The PDK used here is ASAP7 with modified .lib files: the timing, capacitance and power values were changed, while the .lef, .gds and wire RC files are unchanged. All results below are for the modified .lib, and differ from what the original PDK gives.

===== src/rtl/piso_tx_if.sv =====
`default_nettype none
// ============================================================================
// Module      : piso_tx_if
// Description : Word handshake between a data source and the piso_tx
//               serial transmitter.
//                 din        - parallel word (W bits), source -> transmitter
//                 din_valid  - din holds a word to send
//                 din_ready  - transmitter can accept a word this cycle
//               master modport: data source; slave modport: transmitter.
// Revision    : 1.0 - initial release
// ============================================================================
interface piso_tx_if #(
    parameter int W = 8
);
    logic [W-1:0] din;
    logic         din_valid;
    logic         din_ready;

    modport master (
        output din,
        output din_valid,
        input  din_ready
    );

    modport slave (
        input  din,
        input  din_valid,
        output din_ready
    );
endinterface
`default_nettype wire


===== src/rtl/piso_tx.sv =====
`default_nettype none
// ============================================================================
// Module      : piso_tx
// Description : Parallel-in serial-out framed transmitter. A word taken over
//               the valid/ready handshake is sent as
//               start(0) | W data bits | optional even parity | stop(1),
//               each bit held for CLKS_PER_BIT clocks.
// Ports       : clk   - system clock, rising edge
//               rst   - synchronous active-high reset
//               in_if - word handshake (slave side: din, din_valid, din_ready)
//               dout  - serial line, idles high
//               busy  - frame in progress
//               done  - one-cycle pulse in the first idle cycle after stop
// Revision    : 1.0 - initial release
// ============================================================================
module piso_tx #(
    parameter int W            = 8,
    parameter int CLKS_PER_BIT = 1,
    parameter int MSB_FIRST    = 0,
    parameter int PARITY_EN    = 1
) (
    input  wire logic    clk,
    input  wire logic    rst,
    piso_tx_if.slave     in_if,
    output logic         dout,
    output logic         busy,
    output logic         done
);

    localparam int CW = (CLKS_PER_BIT > 1) ? $clog2(CLKS_PER_BIT) : 1;
    localparam int IW = (W > 1) ? $clog2(W) : 1;
    localparam logic [CW-1:0] C_CNT_MAX = CW'(CLKS_PER_BIT - 1);
    localparam logic [IW-1:0] C_IDX_MAX = IW'(W - 1);

    typedef enum logic [2:0] {
        S_IDLE   = 3'd0,
        S_START  = 3'd1,
        S_DATA   = 3'd2,
        S_PARITY = 3'd3,
        S_STOP   = 3'd4
    } state_t;

    state_t        state_q, state_d;
    logic [CW-1:0] cnt_q,   cnt_d;
    logic [IW-1:0] idx_q,   idx_d;
    logic [W-1:0]  shift_q, shift_d;
    logic          par_q,   par_d;
    logic          dout_q,  dout_d;
    logic          done_q,  done_d;
    logic          tick;

    // Ready is suppressed while reset is held so no accept can coincide
    // with reset.
    assign in_if.din_ready = (state_q == S_IDLE) && !rst;
    assign busy            = (state_q != S_IDLE);
    assign dout            = dout_q;
    assign done            = done_q;

    assign tick = (cnt_q == C_CNT_MAX);

    always_comb begin
        state_d = state_q;
        cnt_d   = cnt_q;
        idx_d   = idx_q;
        shift_d = shift_q;
        par_d   = par_q;
        done_d  = 1'b0;

        if (state_q != S_IDLE) begin
            cnt_d = tick ? '0 : cnt_q + 1'b1;
        end

        unique case (state_q)
            S_IDLE: begin
                if (in_if.din_valid) begin
                    shift_d = in_if.din;
                    par_d   = ^in_if.din;
                    cnt_d   = '0;
                    idx_d   = '0;
                    state_d = S_START;
                end
            end
            S_START: begin
                if (tick) state_d = S_DATA;
            end
            S_DATA: begin
                if (tick) begin
                    // Move the next bit toward the output end.
                    if (MSB_FIRST != 0) shift_d = shift_q << 1;
                    else                shift_d = shift_q >> 1;
                    if (idx_q == C_IDX_MAX) begin
                        idx_d   = '0;
                        state_d = (PARITY_EN != 0) ? S_PARITY : S_STOP;
                    end else begin
                        idx_d = idx_q + 1'b1;
                    end
                end
            end
            S_PARITY: begin
                if (tick) state_d = S_STOP;
            end
            S_STOP: begin
                if (tick) begin
                    state_d = S_IDLE;
                    done_d  = 1'b1;
                end
            end
            default: state_d = S_IDLE;
        endcase

        // Line level is registered from the next state so dout is glitch
        // free and the start bit appears in the cycle right after accept.
        unique case (state_d)
            S_START:  dout_d = 1'b0;
            S_DATA:   dout_d = (MSB_FIRST != 0) ? shift_d[W-1] : shift_d[0];
            S_PARITY: dout_d = par_d;
            default:  dout_d = 1'b1;
        endcase
    end

    always_ff @(posedge clk) begin
        if (rst) begin
            state_q <= S_IDLE;
            cnt_q   <= '0;
            idx_q   <= '0;
            shift_q <= '0;
            par_q   <= 1'b0;
            dout_q  <= 1'b1;
            done_q  <= 1'b0;
        end else begin
            state_q <= state_d;
            cnt_q   <= cnt_d;
            idx_q   <= idx_d;
            shift_q <= shift_d;
            par_q   <= par_d;
            dout_q  <= dout_d;
            done_q  <= done_d;
        end
    end

endmodule
`default_nettype wire


===== src/flat_wrapper.sv =====
// flat-port wrapper written by rule: the top's interface ports become plain ports
module piso_tx_flat 
#(
    parameter int W            = 8,
    parameter int CLKS_PER_BIT = 1,
    parameter int MSB_FIRST    = 0,
    parameter int PARITY_EN    = 1
)
  (clk, rst, dout, busy, done, in_if_din, in_if_din_valid, in_if_din_ready);
  piso_tx_if #(.W(W)) in_if_i ();
  input  wire logic clk;
  input  wire logic rst;
  output logic dout;
  output logic busy;
  output logic done;
  input wire logic [$bits(in_if_i.din)-1:0] in_if_din;
  input wire logic [$bits(in_if_i.din_valid)-1:0] in_if_din_valid;
  output wire logic [$bits(in_if_i.din_ready)-1:0] in_if_din_ready;
  assign in_if_i.din = in_if_din;
  assign in_if_i.din_valid = in_if_din_valid;
  assign in_if_din_ready = in_if_i.din_ready;
  piso_tx #(.W(W), .CLKS_PER_BIT(CLKS_PER_BIT), .MSB_FIRST(MSB_FIRST), .PARITY_EN(PARITY_EN)) u_core (.clk(clk), .rst(rst), .in_if(in_if_i), .dout(dout), .busy(busy), .done(done));
endmodule

===== config.mk =====
export PLATFORM = asap7
export DESIGN_NAME = piso_tx_flat
export DESIGN_NICKNAME = d
export VERILOG_FILES = /design/src/rtl/piso_tx_if.sv /design/src/rtl/piso_tx.sv /design/src/flat_wrapper.sv
export SDC_FILE = /design/constraint.sdc
export NUM_CORES = 1
export LEC_CHECK = 0
export BUFFER_PORTS_ARGS = -buffer_cell BUFx2_ASAP7_75t_R
export CAP_MARGIN = 0
export CORE_MARGIN = 1
export CORE_UTILIZATION = 60
export CORNER = WC
export CTS_CLUSTER_DIAMETER = 40
export DETAILED_ROUTE_END_ITERATION = 16
export HOLD_SLACK_MARGIN = 2.0
export PLACE_DENSITY_LB_ADDON = 0.3
export SYNTH_ARGS = -nofsm -noshare
export SYNTH_HDL_FRONTEND = slang
export SYNTH_SLANG_ARGS = --single-unit
export TNS_END_PERCENT = 30
export WC_NLDM_LIB_FILES = /design/modified/asap7sc7p5t_AO_RVT_SS_nldm_211120.lib /design/modified/asap7sc7p5t_INVBUF_RVT_SS_nldm_220122.lib /design/modified/asap7sc7p5t_OA_RVT_SS_nldm_211120.lib /design/modified/asap7sc7p5t_SIMPLE_RVT_SS_nldm_211120.lib /design/modified/asap7sc7p5t_SEQ_RVT_SS_nldm_220123.lib

===== constraint.sdc =====
# times in ps, capacitances in fF
create_clock -name clk -period 730 [get_ports clk]
set_clock_uncertainty 15 [all_clocks]
set_input_delay 109.5 -clock clk [delete_from_list [all_inputs] [get_ports clk]]
set_output_delay 109.5 -clock clk [all_outputs]
set_load 0.5 [all_outputs]

===== asap7_excerpts/config.mk =====
# From asap7/config.mk (excerpt)
# A value set with ?= is a default, which the design's own settings replace.
export DONT_USE_CELLS          = *x1p*_ASAP7* *xp*_ASAP7*
export DONT_USE_CELLS          += SDF* ICG*
export PLACE_DENSITY ?= 0.60
export MIN_ROUTING_LAYER       ?= M2
export MIN_CLK_ROUTING_LAYER   ?= M4
export MAX_ROUTING_LAYER       ?= M7

===== asap7_excerpts/tech.lef =====
# From asap7/lef/asap7_tech_1x_201209.lef (excerpt)
LAYER M2
  TYPE ROUTING ;
  DIRECTION HORIZONTAL ;
  WIDTH 0.018 ;
  PITCH 0.045 0.036 ;
END M2
LAYER M3
  TYPE ROUTING ;
  DIRECTION VERTICAL ;
  PITCH 0.036 ;
  WIDTH 0.018 ;
END M3
LAYER M4
  TYPE ROUTING ;
  DIRECTION HORIZONTAL ;
  PITCH 0.048 ;
  WIDTH 0.024 ;
END M4
LAYER M5
  TYPE ROUTING ;
  DIRECTION VERTICAL ;
  PITCH 0.048 ;
  WIDTH 0.024 ;
END M5
LAYER M6
  TYPE ROUTING ;
  DIRECTION HORIZONTAL ;
  PITCH 0.064 ;
  WIDTH 0.032 ;
END M6
LAYER M7
  TYPE ROUTING ;
  DIRECTION VERTICAL ;
  PITCH 0.064 ;
  WIDTH 0.032 ;
  TYPE ROUTING ;
  DIRECTION VERTICAL ;
END M7
# From asap7/lef/asap7sc7p5t_28_R_1x_220121a.lef (excerpt)
SITE asap7sc7p5t
  CLASS CORE ;
  SIZE 0.054 BY 0.270 ;
END asap7sc7p5t

===== asap7_excerpts/setRC.tcl =====
# From asap7/setRC.tcl (excerpt)
# kohm/um and fF/um, for estimates until the routed wires are extracted.
set_layer_rc -layer M2 -resistance 4.62311E-02 -capacitance 1.84542E-01
set_layer_rc -layer M3 -resistance 3.63251E-02 -capacitance 1.53955E-01
set_layer_rc -layer M4 -resistance 2.03083E-02 -capacitance 1.89434E-01
set_layer_rc -layer M5 -resistance 1.93005E-02 -capacitance 1.71593E-01
set_layer_rc -layer M6 -resistance 1.18619E-02 -capacitance 1.76146E-01
set_layer_rc -layer M7 -resistance 1.25311E-02 -capacitance 1.47030E-01
set_wire_rc -signal -resistance 3.23151E-02 -capacitance 1.73323E-01
set_wire_rc -clock -resistance 5.13971E-02 -capacitance 1.44549E-01

===== asap7_excerpts/modified/cells.lib =====
/* modified .lib: these are not the original PDK's values */
/* An excerpt, not the whole library; the values are the modified ones that the flow read. It holds,
   for a selection of cell families, the type with the most total area after synthesis of run 1. It
   also covers part of the worst setup path after synthesis of run 1. Some of that path's arcs have
   their delay table, with only the index points near the path's slews and loads. Further tables are
   examples, with their first few index points only. All files have the units and conditions of the
   first. Other cells, attributes and tables are omitted. */
/* /design/modified/asap7sc7p5t_AO_RVT_SS_nldm_211120.lib (modified) */
library (asap7sc7p5t_AO_RVT_SS_nldm_211120) {
  delay_model : table_lookup;
  capacitive_load_unit (1,ff);
  leakage_power_unit : "1pW";
  time_unit : "1ps";
  voltage_unit : "1V";
  nom_voltage : 0.63;
  lu_table_template (delay_template_7x7_x1) {
    variable_1 : input_net_transition;
    variable_2 : total_output_net_capacitance;
  }
  cell (AO21x2_ASAP7_75t_R) {
    area : 0.10206;
    pin (Y) {
      direction : output;
      function : "(A1 * A2) + (B)";
      max_capacitance : 92.16;
      timing () {
        related_pin : "A2";
        timing_sense : positive_unate;
        timing_type : combinational;
        cell_rise (delay_template_7x7_x1) {
          index_1 ("20, 40");
          index_2 ("1.44, 2.88");
          values ( \
            "30.3664, 35.4612", \
            "35.9843, 41.0564" \
          );
        }
      }
    }
    pin (A1) {
      direction : input;
      capacitance : 0.695187;
    }
    pin (A2) {
      direction : input;
      capacitance : 0.715076;
    }
    pin (B) {
      direction : input;
      capacitance : 0.715889;
    }
  }
  cell (AO32x1_ASAP7_75t_R) {
    area : 0.11664;
    leakage_power () {
      value : 2371.94;
    }
    pin (Y) {
      direction : output;
      function : "(A1 * A2 * A3) + (B1 * B2)";
      max_capacitance : 46.08;
    }
    pin (A1) {
      direction : input;
      capacitance : 0.63042;
    }
    pin (A2) {
      direction : input;
      capacitance : 0.516853;
    }
    pin (A3) {
      direction : input;
      capacitance : 0.582058;
    }
    pin (B1) {
      direction : input;
      capacitance : 0.560779;
    }
    pin (B2) {
      direction : input;
      capacitance : 0.503677;
    }
  }
}
/* /design/modified/asap7sc7p5t_INVBUF_RVT_SS_nldm_220122.lib (modified) */
library (asap7sc7p5t_INVBUF_RVT_SS_nldm_211120) {
  lu_table_template (delay_template_7x7_x1) {
    variable_1 : input_net_transition;
    variable_2 : total_output_net_capacitance;
  }
  cell (BUFx6f_ASAP7_75t_R) {
    area : 0.1458;
    leakage_power () {
      value : 12107.5;
    }
    pin (Y) {
      direction : output;
      function : "A";
      max_capacitance : 184.32;
      timing () {
        related_pin : "A";
        timing_sense : positive_unate;
        timing_type : combinational;
        cell_fall (delay_template_7x7_x1) {
          index_1 ("20, 40, 80");
          index_2 ("5.76, 11.52, 23.04");
          values ( \
            "46.3572, 54.4869, 68.88", \
            "56.2985, 64.3856, 78.7272", \
            "71.2574, 79.827, 94.4994" \
          );
        }
      }
    }
    pin (A) {
      direction : input;
      capacitance : 1.41024;
    }
  }
  cell (INVx1_ASAP7_75t_R) {
    area : 0.04374;
    leakage_power () {
      value : 1152.67;
    }
    pin (Y) {
      direction : output;
      function : "!A";
      max_capacitance : 46.08;
      timing () {
        related_pin : "A";
        timing_sense : negative_unate;
        timing_type : combinational;
        cell_rise (delay_template_7x7_x1) {
          index_1 ("5, 10");
          index_2 ("0.72, 1.44, 2.88");
          values ( \
            "11.9232, 17.548, 28.6544", \
            "14.0466, 19.7101, 30.8293" \
          );
        }
      }
    }
    pin (A) {
      direction : input;
      capacitance : 0.711882;
    }
  }
}
/* /design/modified/asap7sc7p5t_OA_RVT_SS_nldm_211120.lib (modified) */
library (asap7sc7p5t_OA_RVT_SS_nldm_211120) {
  lu_table_template (delay_template_7x7_x1) {
    variable_1 : input_net_transition;
    variable_2 : total_output_net_capacitance;
  }
  cell (OA211x2_ASAP7_75t_R) {
    area : 0.11664;
    pin (Y) {
      direction : output;
      function : "(A1 * B * C) + (A2 * B * C)";
      max_capacitance : 92.16;
      timing () {
        related_pin : "A2";
        timing_sense : positive_unate;
        timing_type : combinational;
        cell_fall (delay_template_7x7_x1) {
          index_1 ("10, 20, 40");
          index_2 ("1.44, 2.88");
          values ( \
            "55.5072, 62.2956", \
            "58.2226, 64.9949", \
            "64.6572, 71.4289" \
          );
        }
      }
    }
    pin (A1) {
      direction : input;
      capacitance : 0.420842;
    }
    pin (A2) {
      direction : input;
      capacitance : 0.447705;
    }
    pin (B) {
      direction : input;
      capacitance : 0.339396;
    }
    pin (C) {
      direction : input;
      capacitance : 0.348895;
    }
  }
  cell (OA21x2_ASAP7_75t_R) {
    area : 0.10206;
    leakage_power () {
      value : 2944.9;
    }
    pin (Y) {
      direction : output;
      function : "(A1 * B) + (A2 * B)";
      max_capacitance : 92.16;
    }
    pin (A1) {
      direction : input;
      capacitance : 0.477095;
    }
    pin (A2) {
      direction : input;
      capacitance : 0.504919;
    }
    pin (B) {
      direction : input;
      capacitance : 0.494395;
    }
  }
}
/* /design/modified/asap7sc7p5t_SIMPLE_RVT_SS_nldm_211120.lib (modified) */
library (asap7sc7p5t_SIMPLE_RVT_SS_nldm_211120) {
  lu_table_template (delay_template_7x7_x1) {
    variable_1 : input_net_transition;
    variable_2 : total_output_net_capacitance;
  }
  power_lut_template (power_template_7x7_x1) {
    variable_1 : input_transition_time;
    variable_2 : total_output_net_capacitance;
  }
  cell (AND2x2_ASAP7_75t_R) {
    area : 0.08748;
    leakage_power () {
      value : 2664.98;
    }
    pin (Y) {
      direction : output;
      function : "(A * B)";
      max_capacitance : 92.16;
    }
    pin (A) {
      direction : input;
      capacitance : 0.501196;
    }
    pin (B) {
      direction : input;
      capacitance : 0.549235;
    }
  }
  cell (AND3x2_ASAP7_75t_R) {
    area : 0.10206;
    pin (Y) {
      direction : output;
      function : "(A * B * C)";
      max_capacitance : 92.16;
      timing () {
        related_pin : "B";
        timing_sense : positive_unate;
        timing_type : combinational;
        cell_fall (delay_template_7x7_x1) {
          index_1 ("20, 40");
          index_2 ("2.88, 5.76, 11.52");
          values ( \
            "33.6082, 40.9851, 54.8112", \
            "40.1937, 47.6018, 61.3574" \
          );
        }
      }
    }
    pin (A) {
      direction : input;
      capacitance : 0.613836;
    }
    pin (B) {
      direction : input;
      capacitance : 0.57062;
    }
    pin (C) {
      direction : input;
      capacitance : 0.607289;
    }
  }
  cell (NAND2x1_ASAP7_75t_R) {
    area : 0.08748;
    leakage_power () {
      value : 1509.45;
    }
    pin (Y) {
      direction : output;
      function : "(!A) + (!B)";
      max_capacitance : 46.08;
    }
    pin (A) {
      direction : input;
      capacitance : 1.12838;
    }
    pin (B) {
      direction : input;
      capacitance : 1.12782;
    }
  }
  cell (NAND3x1_ASAP7_75t_R) {
    area : 0.16038;
    pin (Y) {
      direction : output;
      function : "(!A) + (!B) + (!C)";
      max_capacitance : 46.08;
      timing () {
        related_pin : "C";
        timing_sense : negative_unate;
        timing_type : combinational;
        cell_rise (delay_template_7x7_x1) {
          index_1 ("20, 40");
          index_2 ("0.72, 1.44, 2.88");
          values ( \
            "22.3692, 26.7106, 34.9348", \
            "28.8016, 33.1421, 41.4545" \
          );
        }
      }
    }
    pin (A) {
      direction : input;
      capacitance : 1.47047;
    }
    pin (B) {
      direction : input;
      capacitance : 1.42875;
    }
    pin (C) {
      direction : input;
      capacitance : 1.36552;
    }
  }
  cell (NOR2x1_ASAP7_75t_R) {
    area : 0.08748;
    leakage_power () {
      value : 2515.71;
    }
    pin (Y) {
      direction : output;
      function : "(!A * !B)";
      max_capacitance : 46.08;
      timing () {
        related_pin : "A";
        timing_sense : negative_unate;
        timing_type : combinational;
        cell_rise (delay_template_7x7_x1) {
          index_1 ("5, 10, 20");
          index_2 ("0.72, 1.44, 2.88");
          values ( \
            "15.0603, 20.0824, 30.017", \
            "16.8229, 21.8823, 31.8577", \
            "19.8744, 24.9715, 35.0077" \
          );
        }
      }
      internal_power () {
        related_pin : "B";
        rise_power (power_template_7x7_x1) {
          index_1 ("5, 10, 20");
          index_2 ("0.72, 1.44");
          values ( \
            "0.164738, 0.167135", \
            "0.160321, 0.163197", \
            "0.156758, 0.159097" \
          );
        }
      }
    }
    pin (A) {
      direction : input;
      capacitance : 1.02482;
    }
    pin (B) {
      direction : input;
      capacitance : 1.04166;
    }
  }
  cell (OR3x1_ASAP7_75t_R) {
    area : 0.08748;
    leakage_power () {
      value : 2944.26;
    }
    pin (Y) {
      direction : output;
      function : "(A) + (B) + (C)";
      max_capacitance : 46.08;
      timing () {
        related_pin : "A";
        timing_sense : positive_unate;
        timing_type : combinational;
        cell_rise (delay_template_7x7_x1) {
          index_1 ("5, 10, 20");
          index_2 ("0.72, 1.44, 2.88");
          values ( \
            "26.7586, 33.5375, 46.5273", \
            "29.1844, 35.9967, 49.0477", \
            "34.0222, 40.7983, 53.701" \
          );
        }
      }
    }
    pin (A) {
      direction : input;
      capacitance : 0.669998;
    }
    pin (B) {
      direction : input;
      capacitance : 0.623302;
    }
    pin (C) {
      direction : input;
      capacitance : 0.623937;
    }
  }
  cell (XNOR2x2_ASAP7_75t_R) {
    area : 0.16038;
    leakage_power () {
      value : 6297.52;
    }
    pin (Y) {
      direction : output;
      function : "(A * B) + (!A * !B)";
      max_capacitance : 92.16;
      timing () {
        related_pin : "A";
        timing_sense : positive_unate;
        timing_type : combinational;
        when : "B";
        cell_rise (delay_template_7x7_x1) {
          index_1 ("5, 10, 20");
          index_2 ("1.44, 2.88");
          values ( \
            "44.1495, 52.2973", \
            "45.9817, 54.1324", \
            "49.5929, 57.7286" \
          );
        }
      }
      internal_power () {
        related_pin : "B";
        when : "!A";
        rise_power (power_template_7x7_x1) {
          index_1 ("5, 10, 20");
          index_2 ("1.44, 2.88");
          values ( \
            "0.459246, 0.465798", \
            "0.455043, 0.461458", \
            "0.450898, 0.45735" \
          );
        }
      }
    }
    pin (A) {
      direction : input;
      capacitance : 1.21796;
    }
    pin (B) {
      direction : input;
      capacitance : 1.15937;
    }
  }
}
/* /design/modified/asap7sc7p5t_SEQ_RVT_SS_nldm_220123.lib (modified) */
library (asap7sc7p5t_SEQ_RVT_SS_nldm_220123) {
  lu_table_template (delay_template_7x7) {
    variable_1 : input_net_transition;
    variable_2 : total_output_net_capacitance;
  }
  power_lut_template (passive_power_template_7x1) {
    variable_1 : input_transition_time;
  }
  cell (DFFHQNx1_ASAP7_75t_R) {
    area : 0.2916;
    leakage_power () {
      value : 5729.8;
    }
    pin (QN) {
      direction : output;
      function : "IQN";
      max_capacitance : 46.08;
      timing () {
        related_pin : "CLK";
        timing_sense : non_unate;
        timing_type : rising_edge;
        cell_fall (delay_template_7x7) {
          index_1 ("5, 10");
          index_2 ("0.72, 1.44, 2.88");
          values ( \
            "63.4278, 71.0714, 83.103", \
            "65.0957, 72.7353, 84.779" \
          );
        }
      }
    }
    pin (CLK) {
      direction : input;
      capacitance : 0.513634;
      internal_power () {
        when : "(!D * !QN)";
        fall_power (passive_power_template_7x1) {
          index_1 ("5, 10, 20");
          values ( \
            "0.419711, 0.417755, 0.413945" \
          );
        }
      }
    }
    pin (D) {
      direction : input;
      capacitance : 0.603435;
    }
    ff (IQN,IQNN) {
      clocked_on : "CLK";
      next_state : "!D";
    }
  }
}

(results with the modified .lib)
# Word-level counts from Yosys, hierarchy flattened
# Index checks and enable logic that the tools add are counted.
# totals
ff_bits,18
output_inout_bits,4
# op_classes
n_addsub,2
n_eq_ne,10
n_mux,22
reduce_logical,8
bitwise,1
# ops
operator,n
$mux 3,9
$mux 8,2
$pmux 8 s2,1
$pmux 3 s5,1
$eq 3x2->1 const B,4
$reduce_xor 8->1,1
$mux 1,7
$eq 3x1->1 const B,2
$eq 3x3->1 const B,2
$pmux 3 s2,1
$ne 2x2->1 const B,2
$add 3x1->3 const B,1
$logic_not 3->1,1
$pmux 1 s3,1
$reduce_and 3->1,1
$reduce_bool 3->1,1
$reduce_bool 2->1,1
$reduce_or 2->1,1
$add 1x1->1 const B,1
$logic_and 1x1->1,1
$logic_not 1->1,1
$not 1->1,1

# Longest topological paths before layout
# Gate-level depths: netlist of run 1.
# depth
ltp_word,6
mapped_depth,7

# Worst setup path after synthesis of run 1
# No wires, ideal clock.
# synth_path
kind,register -> register
startpoint,reg u_core.state_q[0]
endpoint,"reg u_core.dout_q, in the netlist u_core.dout"
t_required_ps,689.4
setup_time_ps,25.6
path_buffers,2
arrival_time_ps,388.9
slack_ps,300.5
stages_incl_launch_ff,8
path_cell_list,DFFHQNx1 -> BUFx6f -> AND3x2 -> AO32x1 -> BUFx6f -> OA211x2 -> NAND3x1 -> AO21x2
# synth_via
elab_chain_cells,5
elab_cells_between_ends,18
# synth_lines
element,line_no,text
from (decl),piso_tx.sv:43,"state_t state_q, state_d;"
from (signal assigned),piso_tx.sv:131,state_q <= state_d;
$mux 3,piso_tx.sv:91,if (idx_q == C_IDX_MAX) begin
$mux 3,piso_tx.sv:87,if (tick) begin
$pmux 3 s5,piso_tx.sv:73,unique case (state_q)
$eq 3x2->1 or $eq 3x1->1 (tied branches),piso_tx.sv:113,unique case (state_d)
$pmux 1 s3 *,piso_tx.sv:113,
to (signal assigned),piso_tx.sv:136,dout_q <= dout_d;
to (decl),piso_tx.sv:48,"logic dout_q, dout_d;"
# Every way passes the cells marked *; elsewhere a longest branch is shown, timed or not.
# A chain may end at the register's enable or synchronous reset.

# Worst setup path in the final report of run 1
# layout_path
startpoint,reg u_core.state_q[0]
endpoint,out busy
# layout_via
elab_chain_cells,1
# layout_lines
element,line_no,text
$reduce_bool 3->1,piso_tx.sv:55,assign busy = (state_q != S_IDLE);
to (decl),flat_wrapper.sv:14,output logic busy;
# Every way passes these cells.

# Use of the excerpt's cells after synthesis of run 1
# synth_cell_usage
cell,n,area_um2
DFFHQNx1,18,5.249
XNOR2x2,6,0.962
NOR2x1,10,0.875
AO32x1,7,0.816
INVx1,17,0.744
OA21x2,7,0.714
AND2x2,6,0.525
OA211x2,3,0.350
BUFx6f,2,0.292
NAND2x1,2,0.175
OR3x1,2,0.175
NAND3x1,1,0.160
AND3x2,1,0.102
AO21x2,1,0.102
other types (13),21,2.245
total,104,13.486

# Slew, load and delay along the worst setup path after synthesis of run 1
# No wires, ideal clock.
# synth_path_start
kind,register -> register
launch_clk_at_ps,0.0
# synth_arcs
cell,pins,edges,input_transition_ps,fanout,output_load_fF,arc_delay_ps,t_out_ps
DFFHQNx1,CLK->QN,rise->fall,0.0,1,1.41,69.1,69.1
BUFx6f,A->Y,fall->fall,36.5,9,6.98,56.3,125.4
AND3x2,B->Y,fall->fall,28.0,9,5.28,42.4,167.8
AO32x1,B1->Y,fall->fall,32.2,1,1.41,49.0,216.8
BUFx6f,A->Y,fall->fall,22.9,8,7.73,50.6,267.4
OA211x2,A2->Y,fall->fall,29.3,2,2.34,65.4,332.8
NAND3x1,C->Y,fall->rise,32.3,1,0.72,26.3,359.1
AO21x2,A2->Y,rise->rise,28.3,1,0.60,29.8,388.9
# synth_path_end
arrival_time_ps,388.9
t_required_ps,689.4
slack_ps,300.5

(results with the modified .lib)
==> impl_results.md, run 1 <==
- Status: completed
- Inst Count DP: 148
- Largest stage delay, worst path: 137 ps
- Final setup violation count: 0
- Post-synth ARST share: 0%
- Average wire per standard cell: 1.46 um
- Cell family with most CP delay: flip-flops
- DP Area: 15.1 um^2
- Critical path's slowest cell: DFFHQNx1
- Slew headroom: 55.8%
- Final core utilization: 71.7%
- RSZ-0062 raised after global routing: no
- Worst-path clk slew: 77 ps
- Largest cells by area after synthesis: DFFHQNx1 (39%), XNOR2x2 (7.1%), NOR2x1 (6.5%)
- DIE AREA: 45.4 um^2
- CP Launch Type: register
- Antenna Nets Post-Route: 0
- Dominant cell type by area after synthesis: DFFHQNx1
- Critical path type: reg2out
- Cell count after synthesis: 104
- Clock root cell: BUFx2
- CTS tree: done
- Clock share of power: 28.3%
- Final standard cell area without fillers: 15.5 um^2
- Total GRT Usage: 6.92%
- Die height: 6.74 um
- DR iter-0 viols: 13
- Final period utilization: 73.8%
- Row count: 17
- Yosys warning total: 1
- # resized after CTS: 0
- Worst setup EP type: primary output
- Fillers: 106
- Via Count: 959
- Main synth FF type: DFFHQNx1
- H-tree levels: 1
- Switch Pwr: 0.0156 mW
- Critical Path Fanout Max: 9
- Comb pwr share: 25.6%
- Initial Utilization: 62.5%
- Port bufs: 14
- Fin crit period: 539 ps
- VDD IR-drop max: 1.36 mV
- DR pass1 iterations: 3
- Vias in the first global route: 948
- Net Sw Frac: 29.2%
- Largest net degree at the start of global routing: 13
- Post-Syn Nets: 115
- WP data required: 606 ps
- Crit path buf inv count: 2
- Area Growth Syn to Fin: 14.6%
- Layout cell share with drive strength beyond 1: 41.5%
- Gp weighted congestion: 0.481
- Die W: 6.74 um
- Worst-path cell chain: AND3x2 > INVx1 > BUFx2
- Max-Cap Viols: 0
- Netlist Area Pre-Place: 13.5 um^2
- Hpwl dp: 172 um
- Max Fclk: 1860 MHz
- CTS buffer count: 3
- Power per cell area: 3450 mW/mm^2
- Io pins: 15
- Hold Crit Class: in2reg
- Worst path arrival time: 415 ps
- Internal power: 0.0375 mW
- Yosys top cell area share: 38.9%
- Core Area: 21.6 um^2
- Hold Slack: 36.0 ps
- Global route overflow: 0
- First-pass GRT wire length: 387 um
- Fin cells: 152
- LEAKAGE: 297 nW
- Setup Fix Bufs, Post-CTS: 0
- Final Hold Viols: 0
- Skew-Pair Late Insertion Delay: 106 ps
- Nets@finish: 130
- Ant diodes: 0
- Unique cell type count in the Yosys netlist: 27
- Vias per cell: 6.31
- Post-synthesis sequential area ratio: 38.9%
- Sequential power share: 46.2%
- Max clock buf depth: 2
- # DRC: 0
- Synthesized flop and latch total: 18
- Final max-slew violation count: 0
- Cts hold-fix bufs: 0
- Worst slew pin tran: 141 ps
- Setup tns final: 0 ps
- Syn_area_per_cell: 0.130 um^2
- CTS sink count: 18
- Final wirelength: 222 um
==> metrics by stage <==
stage,worst slack (ps),total power [mW]
after floorplan,300,0.0372
after global placement,274,0.0389
after detailed placement,267,0.0391
after CTS,193,0.0532
after global routing,172,0.0547
final,191,0.0534
==> Yosys cell counts (2+ instances only) <==
cell type / instances
XNOR2x2: 6
NAND2x1: 2
INVx1: 17
OR3x1: 2
AND4x2: 2
DFFHQNx1: 18
XOR2x2: 2
OA21x2: 7
NOR2x1: 10
AO21x1: 4
OA211x2: 3
BUFx6f: 2
AO32x1: 7
BUFx2: 2
AND3x1: 3
AND2x2: 6
==> layer usage <==
metal | wire length, um | up-vias | global-route usage [%] | part of all wire, %
M1 | - | 377 | - | -
M4 | 21 | 13 | 1.94 | 9.5
M6 | 0 | 0 | 0 | 0
M7 | 0 | - | 0 | 0
M3 | 106 | 59 | 13.0 | 48
M2 | 84 | 510 | 15.6 | 38
M5 | 11 | 0 | 3.58 | 5.0
==> registers in the layout (all words and copies together) (netlist names) <==
register,cells
u_core.cnt_q,1
u_core.idx_q,3
u_core.par_q,1
u_core.dout,1
u_core.state_q,3
u_core.done,1
u_core.shift_q,8
==> cells by family (layout without fill, tap and decap cells) <==
| logic type | count (synthesis) | count (layout) | share of synthesized area, % |
|---|---|---|---|
| xor gates and xnor gates | 9 | 9 | 10.8 |
| DFF | 18 | 18 | 38.9 |
| and+or+nand+nor | 33 | 33 | 23.8 |
| buffers and inverters | 22 | 36 | 9.19 |
| AOI/OAI and AO/OA | 22 | 22 | 17.3 |
==> path summary, 6_finish.rpt <==
kind / from / endpoint / slack [ps] / cells past startpoint
setup / recovery: u_core.state_q[0]$_SDFF_PP0_ / busy / 191 / 3
hold / removal: rst / u_core.state_q[0]$_SDFF_PP0_ / 36 / 2
setup reg to reg: u_core.state_q[0]$_SDFF_PP0_ / u_core.dout$_SDFF_PP1_ / 274 / 5
hold reg to reg: u_core.shift_q[0]$_SDFF_PP0_ / u_core.shift_q[0]$_SDFF_PP0_ / 98 / 2
==> worst reg2reg max path: cells and delay by family, from the launching register on <==
kind            cells  stage delay, ps
compound gates      3             207
flops               1             133
simple gates        2              92
==> cells in the final DEF, fill, tap and decap left out, drive strengths merged, types with 4 or more instances in the layout <==
cell type / n
AO21: 5
XNOR2: 7
INV: 18
BUF: 18
NOR2: 10
DFFHQN: 18
OA21: 7
AND3: 4
AO32: 7
AND2: 6
==> power by group through the flow <==
stage | sequential, mW | clock [mW] | combinational [mW]
global route | 0.0248 | 0.0157 | 0.0143
finish | 0.0246 | 0.0151 | 0.0137
global placement | 0.0255 | 0 | 0.0135
detailed placement | 0.0255 | 0 | 0.0136
CTS | 0.0246 | 0.0149 | 0.0137
floorplan | 0.0251 | 0 | 0.0121
==> final cells by class <==
class | count | area, um^2 | share of cell area [%]
tap | 34 | 0.991 | 6.42
sequential | 18 | 5.25 | 34.0
clock buffer | 4 | 0.394 | 2.55
inverter | 18 | 0.802 | 5.19
timing repair buffer | 14 | 1.02 | 6.60
multi-input combinational | 64 | 7.00 | 45.3
Note: power is estimated with default switching activity, not from simulation.
==> run 2, diff against run 1 <==
CORE_UTILIZATION = 56   (was 60)
clock period = 550 ps   (was 730 ps; I/O delays follow)
(results with the modified .lib)
==> run 2 against run 1 <==
Net effect:
- combinational power is 33% higher
- power is 32% higher
- hold slack worse by 14 ps
- largest cell class unchanged
- largest power group unchanged
- highest routed layer unchanged
==> impl_results.md, run 2 (synthesis gave the netlist of run 1 again) <==
- Status: completed
- Cells on Worst Hold Path: 3
- Power per cell area: 4550 mW/mm^2
- Layout cell share with drive strength beyond 1: 42.0%
- Worst-path clk slew: 77 ps
- DIE AREA: 47.7 um^2
- Critical path's slowest cell: DFFHQNx1
- Global route overflow: 0
- DP Area: 15.1 um^2
- Top Usage Layer GRT: M2
- Setup tns final: 0 ps
- Regs by FF count: u_core.shift_q: 8 flops, u_core.idx_q: 3 flops, u_core.state_q: 3 flops
- Worst path arrival time: 406 ps
- Max-Cap Viols: 0
- Worst reg2reg path depth: 5
- Total GRT Usage: 5.95%
- Worst slew pin tran: 147 ps
- CTS sink count: 18
- RR Startpoint: u_core.state_q[0]$_SDFF_PP0_
- Port bufs: 14
- # resized after CTS: 0
- Die W: 6.91 um
- GR Util M4: 2.23%
- Vias in the first global route: 868
- Average wire per standard cell: 1.39 um
- # DRC: 0
- Clock root cell: BUFx2
- Vias per cell: 6.16
- Max Fclk: 1990 MHz
- Fin cells: 153
- H-tree levels: 1
- Final Hold Viols: 0
- DR iter-0 viols: 10
- Largest net degree at the start of global routing: 13
- Final standard cell area without fillers: 15.5 um^2
- Inst Count DP: 148
- WP data required: 453 ps
- Ant diodes: 0
- Crit path buf inv count: 2
- R2R Path End: u_core.dout$_SDFF_PP1_
- HP Start: in_if_din[7]
- Io pins: 15
- Worst setup EP type: primary output
- Fin crit period: 503 ps
- CTS tree: done
- CTS buffer count: 3
- Worst Hold End: u_core.shift_q[7]$_SDFFE_PP0P_
- M2 GRT Util: 13.9%
- Critical path type: reg2out
- Row count: 17
- Largest stage delay, worst path: 132 ps
- Hold Crit Class: in2reg
- Core Area: 22.3 um^2
- Commonest non-fill, non-tap cells in the layout: BUFx2 (18), DFFHQNx1 (18), INVx1 (17)
- Nets@finish: 131
- DR pass1 iterations: 2
- Gp weighted congestion: 0.485
- Final core utilization: 69.6%
- Critical Path Fanout Max: 9
- RSZ-0062 raised after global routing: no
- Slew headroom: 54.0%
- VDD IR-drop max: 1.94 mV
- Area Growth Syn to Fin: 15.1%
- Final period utilization: 91.5%
- Largest register FFs: 8
- CP Launch Point: u_core.state_q[0]$_SDFF_PP0_
- Hold Slack: 21.7 ps
- Place WS: 110 ps
- Final wirelength: 213 um
- Cell family with most CP delay: flip-flops
- Final worst-path setup slack: 46.6 ps
- First-pass GRT wire length: 367 um
- Final max-slew violation count: 0
- Initial Utilization: 60.5%
- Worst-path cell chain: AND3x2 > INVx1 > BUFx2
- M3 GRT Util: 9.69%
- Via Count: 943
- LEAKAGE: 299 nW
- Max clock buf depth: 2
- CP Launch Type: register
- Final setup violation count: 0
- Antenna Nets Post-Route: 0
- Skew-Pair Late Insertion Delay: 106 ps
- Total chip power: 0.0707 mW
- Cts hold-fix bufs: 0
- Die height: 6.91 um
- Setup Fix Bufs, Post-CTS: 0
- R2r setup slk: 100 ps
- Hpwl dp: 168 um
- Largest reg by FF count: u_core.shift_q
## run 2: layer usage
metal / part of all wire [%] / wire length (um) / vias to the layer above
M1: - / - / 379
M7: 0 / 0 / -
M3: 44 / 94 / 50
M2: 42 / 89 / 501
M5: 5.6 / 12 / 0
M6: 0 / 0 / 0
M4: 8.0 / 17 / 13
## run 2: tightest hold or removal path: stages
cell and delay (ps):
BUFx2 38, AO21x1 29, AND2x2 26
## run 2: worst max-delay path by stage
| stage | end | slack [ps] | depth (start not counted) |
|---|---|---|---|
| 2_1_floorplan | u_core.dout$_SDFF_PP1_ | 120 | 7 |
| 3_3_place_gp | u_core.dout$_SDFF_PP1_ | 114 | 5 |
| 3_5_place_dp | u_core.dout$_SDFF_PP1_ | 110 | 5 |
| 4_1_cts | busy | 48 | 3 |
| 5_1_grt | busy | 30 | 3 |
| 6_report | busy | 47 | 3 |
## run 2: area by class of cell
cell class                      count  area [um^2]
Clock buffer                        4        0.394
Fill cell                         127         6.78
Inverter                           18        0.802
Sequential cell                    18         5.25
Tap cell                           34        0.991
Multi-Input combinational cell     64         7.00
Timing Repair Buffer               15         1.09
## run 2: power breakdown
part / switching, mW / leakage, nW / internal [mW]
logic: 0.00821 / 198 / 0.00976
clock network: 0.0106 / 13.1 / 0.00928
registers: 0.00178 / 88.0 / 0.0308
==> run 3, diff against run 2 <==
CORE_ASPECT_RATIO = 0.75   (was default)
(results with the modified .lib)
==> run 3 against run 2 <==
Net effect:
- hold slack got worse by 9.1 ps
- utilization shrank 2.9 points
- register-to-register slack worse by 10 ps
- sequential cell count stayed put
- non-clock buffer count decreased by 1
- global-route usage is essentially flat
- wire length unchanged
- power shrank 8.0%
- critical path depth is the same
- combinational power hardly changed
- count of clock-buffer cells in the layout down 1
- critical path type unchanged
- critical endpoint unchanged
- largest cell class unchanged
- largest power group unchanged
==> impl_results.md, run 3 (synthesis gave the netlist of run 1 again) <==
- Status: completed
- Vias in the first global route: 824
- Average wire per standard cell: 1.45 um
- RSZ-0062 raised after global routing: no
- Hold Slack: 12.6 ps
- Final setup violation count: 0
- Die height: 6.25 um
- Commonest non-fill, non-tap cell in the layout: DFFHQNx1
- Worst path depth: 3
- Regs by FF count: u_core.shift_q: 8 flops, u_core.idx_q: 3 flops, u_core.state_q: 3 flops
- Worst slew pin tran: 145 ps
- Setup Fix Bufs, Post-CTS: 0
- Via Count: 938
- Sequential power share: 50.2%
- R2r setup slk: 90 ps
- Worst setup EP type: primary output
- Critical path's slowest cell: DFFHQNx1
- Commonest non-fill, non-tap cells in the layout: DFFHQNx1 (18), INVx1 (17), BUFx2 (17)
- Internal power: 0.0449 mW
- Largest reg by FF count: u_core.shift_q
- Final period utilization: 91.9%
- Die W: 7.67 um
- Largest register FFs: 8
- Comb pwr share: 27.8%
- Place WS: 108 ps
- First-pass GRT wire length: 348 um
- Max clock buf depth: 2
- DR WL M4: 26 um
- Layout cell share with drive strength beyond 1: 41.0%
- Area Growth Syn to Fin: 12.4%
- Clock root cell: BUFx2
- CTS sink count: 18
- Critical Path Fanout Max: 9
- CP Launch Type: register
- Port bufs: 14
- LEAKAGE: 290 nW
- Nets@finish: 130
- DR pass1 iterations: 2
- Worst setup endpoint: busy
- Final worst-path setup slack: 44.4 ps
- Largest net degree at the start of global routing: 13
- Max Fclk: 1980 MHz
- Total chip power: 0.0650 mW
- Final standard cell area without fillers: 15.2 um^2
- Clock share of power: 22.0%
- Hpwl dp: 164 um
- Worst-path cell chain: AND3x2 > INVx1 > BUFx2
- DP Area: 14.9 um^2
- DIE AREA: 47.9 um^2
- Final wirelength: 213 um
- Skew-Pair Late Insertion Delay: 104 ps
- Gp weighted congestion: 0.506
- Global route overflow: 0
- Io pins: 15
- R2R Path End: u_core.dout$_SDFF_PP1_
- CTS tree: done
- Switch Pwr: 0.0199 mW
- Final Hold Viols: 0
- RR Startpoint: u_core.state_q[0]$_SDFF_PP0_
- Vias per cell: 6.38
- Max-Cap Viols: 0
- H-tree levels: 1
- Net Sw Frac: 30.5%
- Crit path buf inv count: 2
- WP data required: 453 ps
- VDD IR-drop max: 2.20 mV
- Final max-slew violation count: 0
- Setup tns final: 0 ps
- DR iter-0 viols: 15
- Power per cell area: 4290 mW/mm^2
- Row count: 15
- M3 WL: 92 um
- Worst-path clk slew: 71 ps
- Largest stage delay, worst path: 134 ps
- Worst reg2reg path depth: 5
- Core Area: 22.7 um^2
- Hold Crit Class: in2reg
- Critical path type: reg2out
- CP Launch Point: u_core.state_q[0]$_SDFF_PP0_
- Cts hold-fix bufs: 0
- Worst path arrival time: 408 ps
- Cells on Worst Hold Path: 2
- CTS buffer count: 3
- Antenna Nets Post-Route: 0
- Ant diodes: 0
- Fin crit period: 506 ps
- Cell family with most CP delay: flip-flops
- Initial Utilization: 59.3%
- Total GRT Usage: 5.98%
- # DRC: 0
- DRT M2 WL: 85 um
- Slew headroom: 54.7%
- # resized after CTS: 0
run 3: metrics by stage:
| stage | utilization (%) | cells |
|---|---|---|
| after floorplan | - | 104 |
| after global placement | 65.7 | 144 |
| after detailed placement | 65.7 | 144 |
| after CTS | 66.7 | 147 |
| after global routing | 66.7 | 147 |
| final | 66.7 | 147 |
run 3: worst min path at each step:
stage | from | endpoint | slack (ps)
after CTS | rst | u_core.shift_q[0]$_SDFF_PP0_ | 11
after floorplan | rst | u_core.shift_q[0]$_SDFF_PP0_ | 65
final | rst | u_core.shift_q[0]$_SDFF_PP0_ | 13
after detailed placement | u_core.shift_q[0]$_SDFF_PP0_ | u_core.shift_q[0]$_SDFF_PP0_ | 97
after global routing | rst | u_core.shift_q[0]$_SDFF_PP0_ | 10
after global placement | u_core.shift_q[0]$_SDFF_PP0_ | u_core.shift_q[0]$_SDFF_PP0_ | 98
run 3: area by class of cell:
type                       count  area [um^2]
clock buffer                   3        0.219
fill                         109         7.58
inverter                      18        0.802
multi-input combinational     64         7.00
sequential                    18         5.25
tap                           30        0.875
timing repair buffer          14         1.02
run 3: layer usage:
metal	global-route usage [%]	up-vias	part of all wire (%)
M1	-	377	-
M2	13.7	473	40
M3	10.0	73	43
M4	3.29	15	12
M5	2.50	0	4.2
M6	0	0	0
M7	0	-	0
run 3: power by group through the flow:
stage / registers [mW] / clock network [mW] / logic, mW
2_1_floorplan: 0.0333 / 0 / 0.0160
3_5_place_dp: 0.0337 / 0 / 0.0180
6_report: 0.0326 / 0.0143 / 0.0181
5_1_grt: 0.0328 / 0.0152 / 0.0187
3_3_place_gp: 0.0338 / 0 / 0.0179
4_1_cts: 0.0326 / 0.0145 / 0.0180
